==> config.mk <==
export PLATFORM = ihp-sg13g2
export DESIGN_NAME = axi_slave_if
export DESIGN_NICKNAME = d
export VERILOG_FILES = /design/src/rtl/axi_slave_if.sv
export SDC_FILE = /design/constraint.sdc
export NUM_CORES = 1
export LEC_CHECK = 0
export ABC_AREA = 1
export BUFFER_PORTS_ARGS = -buffer_cell sg13g2_buf_1
export CORE_AREA = 22 22 236 186
export CTS_BUF_LIST = sg13g2_buf_8
export DETAILED_ROUTE_END_ITERATION = 12
export DIE_AREA = 0 0 258 208
export PLACE_DENSITY_LB_ADDON = 0.25
export SLEW_MARGIN = 20
export SYNTH_ARGS = -nofsm -noshare
export SYNTH_HDL_FRONTEND = slang
export SYNTH_SLANG_ARGS = --single-unit
==> constraint.sdc <==
create_clock -name axi_clk_in -period 12.65 [get_ports axi_clk_in]
set_input_delay 2.53 -clock axi_clk_in [delete_from_list [all_inputs] [get_ports axi_clk_in]]
set_output_delay 2.53 -clock axi_clk_in [all_outputs]
set_load 0.02 [all_outputs]
==> src/rtl/axi_slave_if.sv <==
// AXI responder that terminates one write or read burst at a time and turns
// every beat into a single-word request on a simple valid/ready backend port.
module axi_slave_if #(
    parameter int AXI_ADDR_WIDTH = 32,
    parameter int AXI_DATA_WIDTH = 32,
    parameter int AXI_ID_WIDTH   = 16
) (
    input  logic                          axi_clk_in,
    input  logic                          axi_rst_in,
    input  logic [AXI_ADDR_WIDTH-1:0]     axi_awaddr_in,
    input  logic [1:0]                    axi_awburst_in,
    input  logic [7:0]                    axi_awlen_in,
    input  logic [2:0]                    axi_awsize_in,
    input  logic [AXI_ID_WIDTH-1:0]       axi_awid_in,
    input  logic                          axi_awvalid_in,
    output logic                          axi_awready_out,
    input  logic [AXI_DATA_WIDTH-1:0]     axi_wdata_in,
    input  logic [AXI_DATA_WIDTH/8-1:0]   axi_wstrb_in,
    input  logic                          axi_wlast_in,
    input  logic                          axi_wvalid_in,
    output logic                          axi_wready_out,
    output logic [AXI_ID_WIDTH-1:0]       axi_bid_out,
    output logic [1:0]                    axi_bresp_out,
    output logic                          axi_bvalid_out,
    input  logic                          axi_bready_in,
    input  logic [AXI_ADDR_WIDTH-1:0]     axi_araddr_in,
    input  logic [1:0]                    axi_arburst_in,
    input  logic [7:0]                    axi_arlen_in,
    input  logic [2:0]                    axi_arsize_in,
    input  logic [AXI_ID_WIDTH-1:0]       axi_arid_in,
    input  logic                          axi_arvalid_in,
    output logic                          axi_arready_out,
    output logic [AXI_DATA_WIDTH-1:0]     axi_rdata_out,
    output logic [AXI_ID_WIDTH-1:0]       axi_rid_out,
    output logic [1:0]                    axi_rresp_out,
    output logic                          axi_rlast_out,
    output logic                          axi_rvalid_out,
    input  logic                          axi_rready_in,
    output logic [AXI_ADDR_WIDTH-1:0]     other_addr_out,
    output logic                          other_write_out,
    output logic [AXI_DATA_WIDTH-1:0]     other_wdata_out,
    output logic [AXI_DATA_WIDTH/8-1:0]   other_strb_out,
    output logic                          other_valid_out,
    input  logic                          other_ready_in,
    input  logic [AXI_DATA_WIDTH-1:0]     other_rdata_in,
    input  logic                          other_error_in
);

    localparam int NB = AXI_DATA_WIDTH / 8;
    localparam logic [31:0] NB_BYTES = 32'(NB);
    localparam logic [AXI_ADDR_WIDTH-1:0] ADDR_ONE = {{(AXI_ADDR_WIDTH-1){1'b0}}, 1'b1};

    typedef enum logic [4:0] {
        IDLE  = 5'b00001,
        WDATA = 5'b00010,
        BRESP = 5'b00100,
        RADDR = 5'b01000,
        RDATA = 5'b10000
    } state_t;

    state_t                        state_r, state_s;
    logic                          prio_w_r;
    logic [AXI_ID_WIDTH-1:0]       id_r;
    logic [AXI_ADDR_WIDTH-1:0]     addr_r;
    logic [7:0]                    len_r;
    logic [2:0]                    size_r;
    logic [1:0]                    burst_r;
    logic                          illegal_r;
    logic [7:0]                    cnt_r;
    logic                          err_r;
    logic [AXI_DATA_WIDTH-1:0]     rdata_r;
    logic [AXI_ID_WIDTH-1:0]       rid_r;
    logic [1:0]                    rresp_r;
    logic                          rlast_r;
    logic                          rvalid_r;

    logic                          awready_s, arready_s, wready_s, bvalid_s;
    logic                          other_valid_s, other_write_s, w_beat_s, rd_take_s;
    logic [AXI_ADDR_WIDTH-1:0]     other_addr_s, next_addr_s;
    logic [AXI_DATA_WIDTH-1:0]     other_wdata_s;
    logic [NB-1:0]                 other_strb_s;
    logic                          last_beat_s;

    function automatic logic is_illegal(input logic [1:0] burst, input logic [7:0] len,
                                        input logic [2:0] size);
        logic wrap_len_ok;
        wrap_len_ok = (len == 8'd1) || (len == 8'd3) || (len == 8'd7) || (len == 8'd15);
        return (burst == 2'b11) || ((32'd1 << size) > NB_BYTES) ||
               ((burst == 2'b10) && !wrap_len_ok);
    endfunction

    // WRAP keeps the bits above the wrap boundary and lets only the low bits roll over
    function automatic logic [AXI_ADDR_WIDTH-1:0] next_addr(input logic [AXI_ADDR_WIDTH-1:0] addr,
                                                            input logic [7:0] len,
                                                            input logic [2:0] size,
                                                            input logic [1:0] burst);
        logic [AXI_ADDR_WIDTH-1:0] bytes, mask, nxt;
        bytes = ADDR_ONE << size;
        mask  = ((AXI_ADDR_WIDTH'(len) + ADDR_ONE) << size) - ADDR_ONE;
        case (burst)
            2'b00:   nxt = addr;
            2'b01:   nxt = addr + bytes;
            2'b10:   nxt = (addr & ~mask) | ((addr + bytes) & mask);
            default: nxt = addr;
        endcase
        return nxt;
    endfunction

    assign next_addr_s = next_addr(addr_r, len_r, size_r, burst_r);
    assign last_beat_s = (cnt_r == len_r);

    // Next-state decode plus the combinational handshake and backend outputs
    always_comb begin
        state_s       = state_r;
        awready_s     = 1'b0;
        arready_s     = 1'b0;
        wready_s      = 1'b0;
        bvalid_s      = 1'b0;
        other_valid_s = 1'b0;
        other_write_s = 1'b0;
        other_addr_s  = {AXI_ADDR_WIDTH{1'b0}};
        other_wdata_s = {AXI_DATA_WIDTH{1'b0}};
        other_strb_s  = {NB{1'b0}};
        w_beat_s      = 1'b0;
        rd_take_s     = 1'b0;
        case (state_r)
            IDLE: begin
                awready_s = !axi_rst_in && axi_awvalid_in && (!axi_arvalid_in || prio_w_r);
                arready_s = !axi_rst_in && axi_arvalid_in && (!axi_awvalid_in || !prio_w_r);
                if (awready_s) begin
                    state_s = WDATA;
                end else if (arready_s) begin
                    state_s = RADDR;
                end else begin
                    state_s = IDLE;
                end
            end
            WDATA: begin
                other_valid_s = axi_wvalid_in && !illegal_r;
                other_write_s = 1'b1;
                other_addr_s  = addr_r;
                other_wdata_s = axi_wdata_in;
                other_strb_s  = axi_wstrb_in;
                wready_s      = illegal_r ? 1'b1 : other_ready_in;
                w_beat_s      = axi_wvalid_in && wready_s;
                if (w_beat_s && last_beat_s) begin
                    state_s = BRESP;
                end else begin
                    state_s = WDATA;
                end
            end
            BRESP: begin
                bvalid_s = 1'b1;
                if (axi_bready_in) begin
                    state_s = IDLE;
                end else begin
                    state_s = BRESP;
                end
            end
            RADDR: begin
                other_valid_s = !illegal_r;
                other_addr_s  = addr_r;
                rd_take_s     = illegal_r || other_ready_in;
                if (rd_take_s) begin
                    state_s = RDATA;
                end else begin
                    state_s = RADDR;
                end
            end
            RDATA: begin
                if (axi_rready_in) begin
                    state_s = rlast_r ? IDLE : RADDR;
                end else begin
                    state_s = RDATA;
                end
            end
            default: state_s = IDLE;
        endcase
    end

    // State register and round-robin write/read priority
    always_ff @(posedge axi_clk_in or posedge axi_rst_in) begin
        if (axi_rst_in) begin
            state_r  <= IDLE;
            prio_w_r <= 1'b1;
        end else begin
            state_r <= state_s;
            if (awready_s || arready_s) begin
                prio_w_r <= !prio_w_r;
            end
        end
    end

    // Burst context: captured request, beat counter, current address, sticky error
    always_ff @(posedge axi_clk_in or posedge axi_rst_in) begin
        if (axi_rst_in) begin
            id_r      <= {AXI_ID_WIDTH{1'b0}};
            addr_r    <= {AXI_ADDR_WIDTH{1'b0}};
            len_r     <= 8'd0;
            size_r    <= 3'd0;
            burst_r   <= 2'd0;
            illegal_r <= 1'b0;
            cnt_r     <= 8'd0;
            err_r     <= 1'b0;
        end else if (awready_s) begin
            id_r      <= axi_awid_in;
            addr_r    <= axi_awaddr_in;
            len_r     <= axi_awlen_in;
            size_r    <= axi_awsize_in;
            burst_r   <= axi_awburst_in;
            illegal_r <= is_illegal(axi_awburst_in, axi_awlen_in, axi_awsize_in);
            err_r     <= is_illegal(axi_awburst_in, axi_awlen_in, axi_awsize_in);
            cnt_r     <= 8'd0;
        end else if (arready_s) begin
            id_r      <= axi_arid_in;
            addr_r    <= axi_araddr_in;
            len_r     <= axi_arlen_in;
            size_r    <= axi_arsize_in;
            burst_r   <= axi_arburst_in;
            illegal_r <= is_illegal(axi_arburst_in, axi_arlen_in, axi_arsize_in);
            err_r     <= 1'b0;
            cnt_r     <= 8'd0;
        end else if (w_beat_s) begin
            cnt_r  <= cnt_r + 8'd1;
            addr_r <= next_addr_s;
            err_r  <= err_r | (other_error_in && !illegal_r) | (axi_wlast_in != last_beat_s);
        end else if ((state_r == RDATA) && axi_rready_in) begin
            cnt_r  <= cnt_r + 8'd1;
            addr_r <= next_addr_s;
        end
    end

    // Read-data channel registers, held stable until the master takes the beat
    always_ff @(posedge axi_clk_in or posedge axi_rst_in) begin
        if (axi_rst_in) begin
            rdata_r  <= {AXI_DATA_WIDTH{1'b0}};
            rid_r    <= {AXI_ID_WIDTH{1'b0}};
            rresp_r  <= 2'b00;
            rlast_r  <= 1'b0;
            rvalid_r <= 1'b0;
        end else if (rd_take_s) begin
            rdata_r  <= illegal_r ? {AXI_DATA_WIDTH{1'b0}} : other_rdata_in;
            rresp_r  <= (illegal_r || other_error_in) ? 2'b10 : 2'b00;
            rid_r    <= id_r;
            rlast_r  <= last_beat_s;
            rvalid_r <= 1'b1;
        end else if ((state_r == RDATA) && axi_rready_in) begin
            rvalid_r <= 1'b0;
            rlast_r  <= 1'b0;
            rresp_r  <= 2'b00;
        end
    end

    assign axi_awready_out = awready_s;
    assign axi_arready_out = arready_s;
    assign axi_wready_out  = wready_s;
    assign axi_bvalid_out  = bvalid_s;
    assign axi_bid_out     = bvalid_s ? id_r : {AXI_ID_WIDTH{1'b0}};
    assign axi_bresp_out   = (bvalid_s && err_r) ? 2'b10 : 2'b00;
    assign axi_rdata_out   = rdata_r;
    assign axi_rid_out     = rid_r;
    assign axi_rresp_out   = rresp_r;
    assign axi_rlast_out   = rlast_r;
    assign axi_rvalid_out  = rvalid_r;
    assign other_addr_out  = other_addr_s;
    assign other_write_out = other_write_s;
    assign other_wdata_out = other_wdata_s;
    assign other_strb_out  = other_strb_s;
    assign other_valid_out = other_valid_s;

endmodule

==> out/results.ini, run 1 <==
[status]
status = finished, violations left
violations = max-fanout violations

[cts]
cts_hold_buf = 0
clockBufferDepth = 3
cts_buffers = 49
postCtsSetupBuffers = 0
numClockSinks = 128
h-tree-depth = 5
path_clk_slew_ns = 0.02
clk_latency_ns = 0.31
cts-resized-gates = 0
cts-root-buf = buf_8
cts_tree = done

[sta]
post-route-min-period_ns = 5.78
layout_setup_ws_ns = 6.87
worst_pin_slew_ns = 0.466
drv_fanout = 1
fin_crit_sh_pct = 45.7
clock.fmax_ghz = 0.173
fin_skew_ns = 0.0170
timing.slew.headroom_pct = 81.4
hold_viol = 0
final_max_slew_viol_count = 0
rsz0062_at_grt = no
hold_slack_ns = 0.289
setup-tns-final_ns = 0
setup_viol = 0

[yosys]
ys_types = 32
syn_area_um2 = 15300
syn_inst = 1176
syn_avg_cell_area_um2 = 13.0
synth.yosys.seq_area_share_pct = 41.1
yosys_warnings = 1
ys_ff_latch = 128

[critical_path]
worstPathCellList = buf_1 > inv_1 > nor2_1 > o21ai_1 > nor2_1 > buf_1
crit_arrival_ns = 3.25
crit_type = primary input to primary output
startpoint_type = primary input
endpoint_kind = primary output
cp.required_ns = 10.12
worst_path_max_delay_cell = nor2_1
crit_fanout = 5
max_stage_delay_ns = 0.29

[route]
drc_errors = 0
wirelength_metal2_um = 21100
drt_wl_total_um = 44400
drt_iter0_drc = 349
route.metal4.wl_um = 1120
vias_per_cell = 5.78
dr.pass1.iters = 4
top_layer = Metal5
ant_nets = 0
post_drt_wl_per_cell_um = 27.7
wl_metal3_um = 22100
vias = 9278

[global_routing]
grt_pass1_vias = 9412
grt_overflow_total = 0
grt_max_degree = 17
antenna_found_initial = 0
grt_usage_pct = 10.6
grt_pass1_wl_um = 65000

[placed_design]
portBuffers = 341
dp_slack_ns = 6.85
gp_congestion = 0.618
dp_cells = 1555
place_area_um2 = 17900
dp_hpwl_um = 37300

[power]
cellPowerDensity_nw_per_um2 = 108
power.total_mw = 2.05
leakage_nw = 1070
irDropWorstVdd_v = 0.00121

[layout]
nFillCells = 2051
area_growth_pct = 24.8
seqCellArea_um2 = 6270
multi_input_area_um2 = 7500
fin_cells = 1604
drive_above_1_share_pct = 5.36
fin_area_um2 = 19100
n_antenna_cell = 0
layout.nets = 1806
final_util_pct = 54.9

[floorplanning]
tapCellCount = 0
core_um2 = 34700
start_util_pct = 44.0
dieArea_um2 = 53700
fp.dieH_um = 208
row_count = 43
io_pins = 344
die_x_um = 258

[job]
cap_viol_max_count = 0

[hold_path]
hp-class = register to register

-- metal layers --
layer / global-route usage [%] / vias up
Metal5: 0 / -
Metal4: 0.0332 / 2
Metal3: 19.0 / 220
Metal2: 24.1 / 4232
Metal1: - / 4824
-- registers in the layout, summed over array words and instances, names as in the netlist --
register / cells
cnt_r: 8
err_r: 1
prio_w_r: 1
len_r: 8
state_r: 5
axi_rlast_out: 1
axi_rdata_out: 32
illegal_r: 1
addr_r: 32
burst_r: 2
size_r: 3
axi_rresp_out: 1
axi_rvalid_out: 1
id_r: 16
axi_rid_out: 16
-- worst max-delay path: cells and delay by family --
family,cells,cell delay [ns]
buf+inv,3,0.31
compound gates,1,0.05
simple gates,2,0.35
-- layout make-up --
cell class / instances / area share [%]
Clock buffer: 49 / 6.07
Inverter: 153 / 4.43
Multi-Input combinational cell: 822 / 39.4
Sequential cell: 128 / 32.9
Tie cell: 2 / 0.0762
Timing Repair Buffer: 450 / 17.1
-- Yosys cell counts --
library cell,n,area [um^2]
nand3_1,86,780
nand3b_1,9,114
buf_2,3,27.2
nor3_1,17,154
nand2_1,138,1000
nand2b_1,20,181
buf_8,3,70.8
inv_4,1,10.9
inv_2,3,21.8
nand2b_2,3,43.5
buf_16,1,45.4
nor2_1,124,900
dfrbpq_1,128,6270
nand2_2,17,185
tielo,1,7.26
a21oi_2,2,29.0
a22oi_1,13,141
a221oi_1,12,174
nand4_1,14,152
o21ai_1,155,1410
xor2_1,12,174
a21oi_1,93,844
nor3_2,6,98.0
nor2_2,5,54.4
nor2b_1,43,390
buf_4,4,58.1
and2_1,4,36.3
nor4_1,10,109
buf_1,61,443
a21o_1,19,241
inv_1,149,811
xnor2_1,20,290
-- power by group --
part	internal (mW)	switching (mW)	total [mW]
clock network	0.283	0.136	0.419
logic	0.264	0.496	0.760
registers	0.791	0.0793	0.871
total	1.34	0.712	2.05
-- final timing paths --
path | from | endpoint | slack [ns] | depth (start not counted)
max | axi_arvalid_in | axi_arready_out | 6.87 | 6
min | addr_r[30] | addr_r[30] | 0.29 | 2
max reg2reg | state_r[2] | addr_r[17] | 9.87 | 14
min reg2reg | addr_r[30] | addr_r[30] | 0.29 | 2
max in group asynchronous | axi_rst_in | len_r[0] | 9.09 | 6
min in group asynchronous | axi_rst_in | axi_rdata_out[30] | 2.56 | 2
-- placed cells by master, fill, tap and decap left out, drive strengths merged --
cell type    n
buf        499
o21ai      155
nand2      155
inv        153
nor2       129
dfrbpq     128
a21oi       95
nand3       86
nor2b       43
nand2b      23
nor3        23
xnor2       20
a21o        19
nand4       14
a22oi       13
a221oi      12
xor2        12
nor4        10
nand3b       9
and2         4
tielo        2
-- kinds of logic (layout without fill, tap and decap cells) --
group	count (synthesis)	in the layout	synth area share, %
and+or+nand+nor	496	496	27.5
AOI/OAI and AO/OA	294	294	18.6
other	1	2	0.0475
buffers and inverters	225	652	9.75
xor gates and xnor gates	32	32	3.04
DFF	128	128	41.1
Power figures use the tool's default switching activity.
==> run 2: changes to the inputs <==
clock period = 5.7 ns   (was 12.65 ns; I/O delays follow)
==> run 2 against run 1 <==
- the run still ends with max-fanout violations unresolved
- core utilization shrank 0.10 points
- count of clock-buffer cells in the layout did not move
- sequential share of layout area grew 0.063 points
- setup slack got worse by 4.3 ns
- critical endpoint unchanged
- largest power group unchanged
==> out/results.ini, run 2 (synthesized netlist as in run 1, its figures left out) <==
[status]
status = finished, violations left  ; unchanged
violations = max-fanout violations  ; unchanged

[critical_path]
crit_fanout = 6  ; was 5
crit_family = simple AND/OR/NAND/NOR gates  ; unchanged
endpoint_kind = primary output  ; unchanged
crit_type = primary input to primary output  ; unchanged
worstPathCellList = buf_1 > inv_1 > nor2_1 > o21ai_1 > nor2_1 > buf_1  ; unchanged
worst_path_max_delay_cell = nor2_1  ; unchanged
cp.required_ns = 4.56  ; was 10.12 ns
crit_arrival_ns = 2.00  ; was 3.25 ns
startpoint_type = primary input  ; unchanged
cp_num_buf_inv = 3  ; unchanged
max_stage_delay_ns = 0.36  ; was 0.29 ns

[route]
drt_wl_total_um = 44700  ; was 44400 um
route.metal4.wl_um = 794  ; was 1120 um
dr.pass1.iters = 4  ; unchanged
post_drt_wl_per_cell_um = 28.0  ; was 27.7 um
drt_iter0_drc = 396  ; was 349
drc_errors = 0  ; unchanged
ant_nets = 0  ; unchanged
wl_metal3_um = 22300  ; was 22100 um
vias_per_cell = 5.74  ; was 5.78
wirelength_metal2_um = 21600  ; was 21100 um
vias = 9181  ; was 9278

[global_routing]
grt_usage_pct = 10.7  ; was 10.6%
grt_pass1_vias = 9595  ; was 9412
grt_max_degree = 17  ; unchanged
grt_pass1_wl_um = 65600  ; was 65000 um
grt_overflow_total = 0  ; unchanged
antenna_found_initial = 0  ; unchanged

[sta]
setup_viol = 0  ; unchanged
fin_crit_sh_pct = 55.1
hold_slack_ns = 0.293  ; was 0.289 ns
final_max_slew_viol_count = 0  ; unchanged
hold_viol = 0  ; unchanged
rsz0062_at_grt = no  ; unchanged
post-route-min-period_ns = 3.14
clock.fmax_ghz = 0.318
worst_pin_slew_ns = 0.452  ; was 0.466 ns
fin_skew_ns = 0.00741  ; was 0.0170 ns
timing.slew.headroom_pct = 82.0  ; was 81.4%
drv_fanout = 1  ; unchanged
setup-tns-final_ns = 0  ; unchanged

[cts]
cts_hold_buf = 0  ; unchanged
clockBufferDepth = 3  ; unchanged
cts-resized-gates = 0  ; unchanged
cts-root-buf = buf_8  ; unchanged
cts_tree = done  ; unchanged
h-tree-depth = 5  ; unchanged
clk_latency_ns = 0.30  ; was 0.31 ns
postCtsSetupBuffers = 0  ; unchanged
cts_buffers = 49  ; unchanged
path_clk_slew_ns = 0.02  ; about the same
numClockSinks = 128  ; unchanged

[floorplanning]
tapCellCount = 0  ; unchanged
row_count = 43  ; unchanged
die_x_um = 258  ; unchanged
io_pins = 344  ; unchanged
dieArea_um2 = 53700  ; unchanged
fp.dieH_um = 208  ; unchanged
start_util_pct = 44.0  ; unchanged
core_um2 = 34700  ; unchanged

[hold_path]
hp-class = register to register  ; unchanged

[layout]
seqCellArea_um2 = 6270  ; unchanged
final_cell_mix = 445 x buf_1, 155 x o21ai_1, 149 x inv_1  ; was 450 x buf_1, 155 x o21ai_1, 149 x inv_1
nFillCells = 2072  ; was 2051
final_common_cell = buf_1  ; unchanged
layout.nets = 1801  ; was 1806
area_growth_pct = 24.6  ; was 24.8%
multi_input_area_um2 = 7500  ; unchanged
n_antenna_cell = 0  ; unchanged
drive_above_1_share_pct = 5.38  ; was 5.36%

[power]
power.total_mw = 4.55  ; was 2.05 mW
cellPowerDensity_nw_per_um2 = 239  ; was 108 nW/um^2
irDropWorstVdd_v = 0.00718  ; was 0.00121 V
leakage_nw = 1060  ; was 1070 nW

[placed_design]
portBuffers = 341  ; unchanged
gp_congestion = 0.616  ; was 0.618
dp_hpwl_um = 37500  ; was 37300 um

[job]
cap_viol_max_count = 0  ; unchanged

==> run 2: cell types whose count changed in the layout (fill, tap and decap cells not counted), sizes merged <==
cell	delta
buf	-5
==> run 2: tightest hold or removal path, stage by stage, from the launching register on <==
cell      delay, ns
dfrbpq_1       0.17
nand2_1        0.04
o21ai_1        0.04
==> run 2: final timing paths <==
kind	from	endpoint	slack (ns)	depth (start not counted)
max reg2reg	size_r[2]	addr_r[26]	3.15	21
max	axi_arvalid_in	axi_arready_out	2.56	6
max in group asynchronous	axi_rst_in	axi_rdata_out[5]	3.23	8
min	addr_r[30]	addr_r[30]	0.29	2
min in group asynchronous	axi_rst_in	state_r[3]	1.20	2
min reg2reg	addr_r[30]	addr_r[30]	0.29	2
==> run 2: area by class of cell <==
type	instances	area share [%]
Clock buffer	49	6.08
Inverter	153	4.44
Multi-Input combinational cell	822	39.4
Sequential cell	128	33.0
Tie cell	2	0.0763
Timing Repair Buffer	445	17.0
==> run 2: through the flow <==
stage	setup slack (ns)	util (%)	instances	cell area (um^2)
2_1_floorplan	0.538	-	1177	15300
6_report	2.56	54.8	1599	19000
4_1_cts	2.52	54.8	1599	19000
3_3_place_gp	2.53	51.4	1550	17900
3_5_place_dp	2.52	51.4	1550	17900
5_1_grt	2.42	54.8	1599	19000
==> run 2: layer usage <==
metal	share of wire, %	global-route usage, %	up-vias
Metal5	0.11	0	-
Metal4	1.8	0.0416	2
Metal3	50	19.2	139
Metal2	48	23.9	4236
Metal1	-	-	4804
==> run 2: power by group <==
group	switching (mW)	internal, mW
Combinational	1.10	0.583
Sequential	0.175	1.76
Clock	0.308	0.627
Total	1.58	2.97
==> run 3: changes to the inputs <==
clock period = 3.3 ns   (was 5.7 ns; I/O delays follow)
==> run 3 against run 2 <==
- the run still ends with max-fanout violations unresolved
- clock power rose by 72%
- sequential share of layout area shrank 0.079 points
- core utilization rose by 0.13 points
- hold slack worse by 0.0029 ns
- count of clock-buffer cells in the layout stayed put
- non-clock buffer count increased by 6
- flip-flop and latch count is the same
- via count grew 1.8%
- setup slack worse by 1.7 ns
- final cell count rose by 0.38%
- first-iteration DRC count decreased by 5.6%
- die area unchanged
- critical path type is now register to register
- critical endpoint is now addr_r[31]
- largest cell class unchanged
- highest routed layer unchanged
==> out/results.ini, run 3 (synthesized netlist as in run 1, its figures left out) <==
[sta]
setup-tns-final_ns = 0  ; unchanged
fin_crit_sh_pct = 74.7
hold_viol = 0  ; unchanged
timing.slew.headroom_pct = 83.8  ; was 82.0%
worst_pin_slew_ns = 0.406  ; was 0.452 ns
final_max_slew_viol_count = 0  ; unchanged
clock.fmax_ghz = 0.406
setup_viol = 0  ; unchanged
rsz0062_at_grt = no  ; unchanged
drv_fanout = 1  ; unchanged
post-route-min-period_ns = 2.46
fin_skew_ns = 0.00651  ; was 0.00741 ns

[layout]
layout.nets = 1807  ; was 1801
final_cell_mix = 451 x buf_1, 155 x o21ai_1, 148 x inv_1  ; was 445 x buf_1, 155 x o21ai_1, 149 x inv_1
final_common_cell = buf_1  ; unchanged
drive_above_1_share_pct = 5.42  ; was 5.38%
nFillCells = 2051  ; was 2072
n_antenna_cell = 0  ; unchanged
area_growth_pct = 24.9  ; was 24.6%

[critical_path]
rr_startpoint = size_r[1]  ; was size_r[2]
worstPathCellList = inv_2 > buf_1 > nand3_1 > nor2_2 > nand2_1 > nand2_1 > nand2_1 > nand2_1 > nand2_2 > a21oi_2 > nand2_1 > nand3_1 > nand2_2 > nand2_2 > nand4_1 > nor3_2 > nand3_1 > nand2_1 > nand3_1 > nand2_1 > nand2b_1 > nand2_1  ; was buf_1 > inv_1 > nor2_1 > o21ai_1 > nor2_1 > buf_1
crit_type = register to register  ; was primary input to primary output
cp.required_ns = 3.49  ; was 4.56 ns
crit_fanout = 7  ; was 6
max_stage_delay_ns = 0.29  ; was 0.36 ns
endpoint_kind = register  ; was primary output
cp_num_buf_inv = 2  ; was 3
crit_arrival_ns = 2.65  ; was 2.00 ns
crit_start = size_r[1]  ; was axi_arvalid_in
crit_top_cell = nand2_1
crit_family = simple AND/OR/NAND/NOR gates  ; unchanged
worst_path_max_delay_cell = nand4_1  ; was nor2_1
startpoint_type = register  ; was primary input

[power]
comb_power_share_pct = 37.4  ; was 37.0%
leakage_nw = 1070  ; was 1060 nW
p_int_mw = 5.13  ; was 2.97 mW
power.total_mw = 7.90  ; was 4.55 mW
cellPowerDensity_nw_per_um2 = 414  ; was 239 nW/um^2
irDropWorstVdd_v = 0.0155  ; was 0.00718 V
power_frac_clock_pct = 20.4  ; was 20.6%
net-switching-power_mw = 2.77  ; was 1.58 mW
pwr-share-seq_pct = 42.2  ; was 42.4%
swShare_pct = 35.1  ; was 34.8%

[global_routing]
grt_usage_pct = 10.9  ; was 10.7%
grt_max_degree = 17  ; unchanged
grt_pass1_wl_um = 66100  ; was 65600 um
grt_pass1_vias = 9544  ; was 9595
metal4_usage_pct = 0.0914  ; was 0.0416%
grtUsagemetal3_pct = 19.0  ; was 19.2%
antenna_found_initial = 0  ; unchanged
busiest_layer = Metal2  ; unchanged
grt_overflow_total = 0  ; unchanged
grt_use_metal2_pct = 25.0  ; was 23.9%

[floorplanning]
start_util_pct = 44.0  ; unchanged
fp.dieH_um = 208  ; unchanged
io_pins = 344  ; unchanged
dieArea_um2 = 53700  ; unchanged
die_x_um = 258  ; unchanged
row_count = 43  ; unchanged
core_um2 = 34700  ; unchanged
tapCellCount = 0  ; unchanged

[route]
route.metal4.wl_um = 1230  ; was 794 um
drt_iter0_drc = 374  ; was 396
vias_per_cell = 5.83  ; was 5.74
post_drt_wl_per_cell_um = 28.2  ; was 28.0 um
vias = 9350  ; was 9181
wirelength_metal2_um = 21800  ; was 21600 um
ant_nets = 0  ; unchanged
dr.pass1.iters = 5  ; was 4
drt_wl_total_um = 45200  ; was 44700 um
wl_metal3_um = 22200  ; was 22300 um
drc_errors = 0  ; unchanged

[cts]
h-tree-depth = 5  ; unchanged
postCtsSetupBuffers = 0  ; unchanged
clockBufferDepth = 3  ; unchanged
cts_buffers = 49  ; unchanged
path_clk_slew_ns = 0.02  ; about the same
clk_latency_ns = 0.31  ; was 0.30 ns
cts_hold_buf = 0  ; unchanged
cts-root-buf = buf_8  ; unchanged
cts_tree = done  ; unchanged
cts-resized-gates = 0  ; unchanged
numClockSinks = 128  ; unchanged

[job]
cap_viol_max_count = 0  ; unchanged

[placed_design]
gp_congestion = 0.617  ; was 0.616
portBuffers = 341  ; unchanged
dp_hpwl_um = 37800  ; was 37500 um

[hold_path]
hold_start = addr_r[30]  ; unchanged
hp-class = register to register  ; unchanged

[status]
status = finished, violations left  ; unchanged
violations = max-fanout violations  ; unchanged

## run 3: cell count changes in the layout (fill, tap and decap cells not counted), sizes merged
cell / change
buf: +6
## run 3: through the flow
stage / hold slack [ns] / utilization [%] / cells / setup slack [ns] / instance area (um^2)
5_1_grt: 0.304 / 54.9 / 1605 / 0.536 / 19100
2_1_floorplan: 0.268 / - / 1177 / 0.0851 / 15300
4_1_cts: 0.292 / 54.9 / 1605 / 0.817 / 19100
3_3_place_gp: 0.280 / 51.6 / 1556 / 0.787 / 17900
6_report: 0.290 / 54.9 / 1605 / 0.835 / 19100
3_5_place_dp: 0.282 / 51.6 / 1556 / 0.779 / 17900
## run 3: cell type report
| type | count | area, um^2 | share of cell area [%] |
|---|---|---|---|
| inverter | 153 | 846 | 4.44 |
| timing repair buffer | 451 | 3270 | 17.2 |
| clock buffer | 49 | 1160 | 6.06 |
| sequential | 128 | 6270 | 32.9 |
| multi-input combinational | 822 | 7500 | 39.4 |
| tie | 2 | 14.5 | 0.0762 |
## run 3: power groups by stage
stage	clock network, mW	registers, mW	logic, mW
floorplan	0	3.43	1.95
global placement	0	3.33	2.89
detailed placement	0	3.35	2.92
CTS	1.61	3.33	2.95
global route	1.69	3.39	3.29
finish	1.61	3.34	2.96
## run 3: worst reg2reg max path, stage delays in order (launching register included)
cell      delay (ns)
dfrbpq_1        0.24
inv_2           0.08
buf_1           0.13
nand3_1         0.16
nor2_2          0.10
nand2_1         0.10
nand2_1         0.08
nand2_1         0.07
nand2_1         0.07
nand2_2         0.06
a21oi_2         0.10
nand2_1         0.07
nand3_1         0.05
nand2_2         0.07
nand2_2         0.05
nand4_1         0.29
nor3_2          0.26
nand3_1         0.12
nand2_1         0.05
nand3_1         0.07
nand2_1         0.05
nand2b_1        0.06
nand2_1         0.04
## run 3: final timing paths
kind | to | slack (ns) | cells after the start
worst max-delay path | addr_r[31] | 0.84 | 22
worst min-delay path | addr_r[30] | 0.29 | 2
worst max register to register | addr_r[31] | 0.84 | 22
worst min register to register | addr_r[30] | 0.29 | 2
max in group asynchronous | addr_r[5] | 1.61 | 6
min in group asynchronous | prio_w_r | 0.64 | 2
## run 3: routing by layer
layer | part of all wire [%] | up-vias
Metal5 | 0.0088 | -
Metal4 | 2.7 | 2
Metal3 | 49 | 228
Metal2 | 48 | 4292
Metal1 | - | 4828
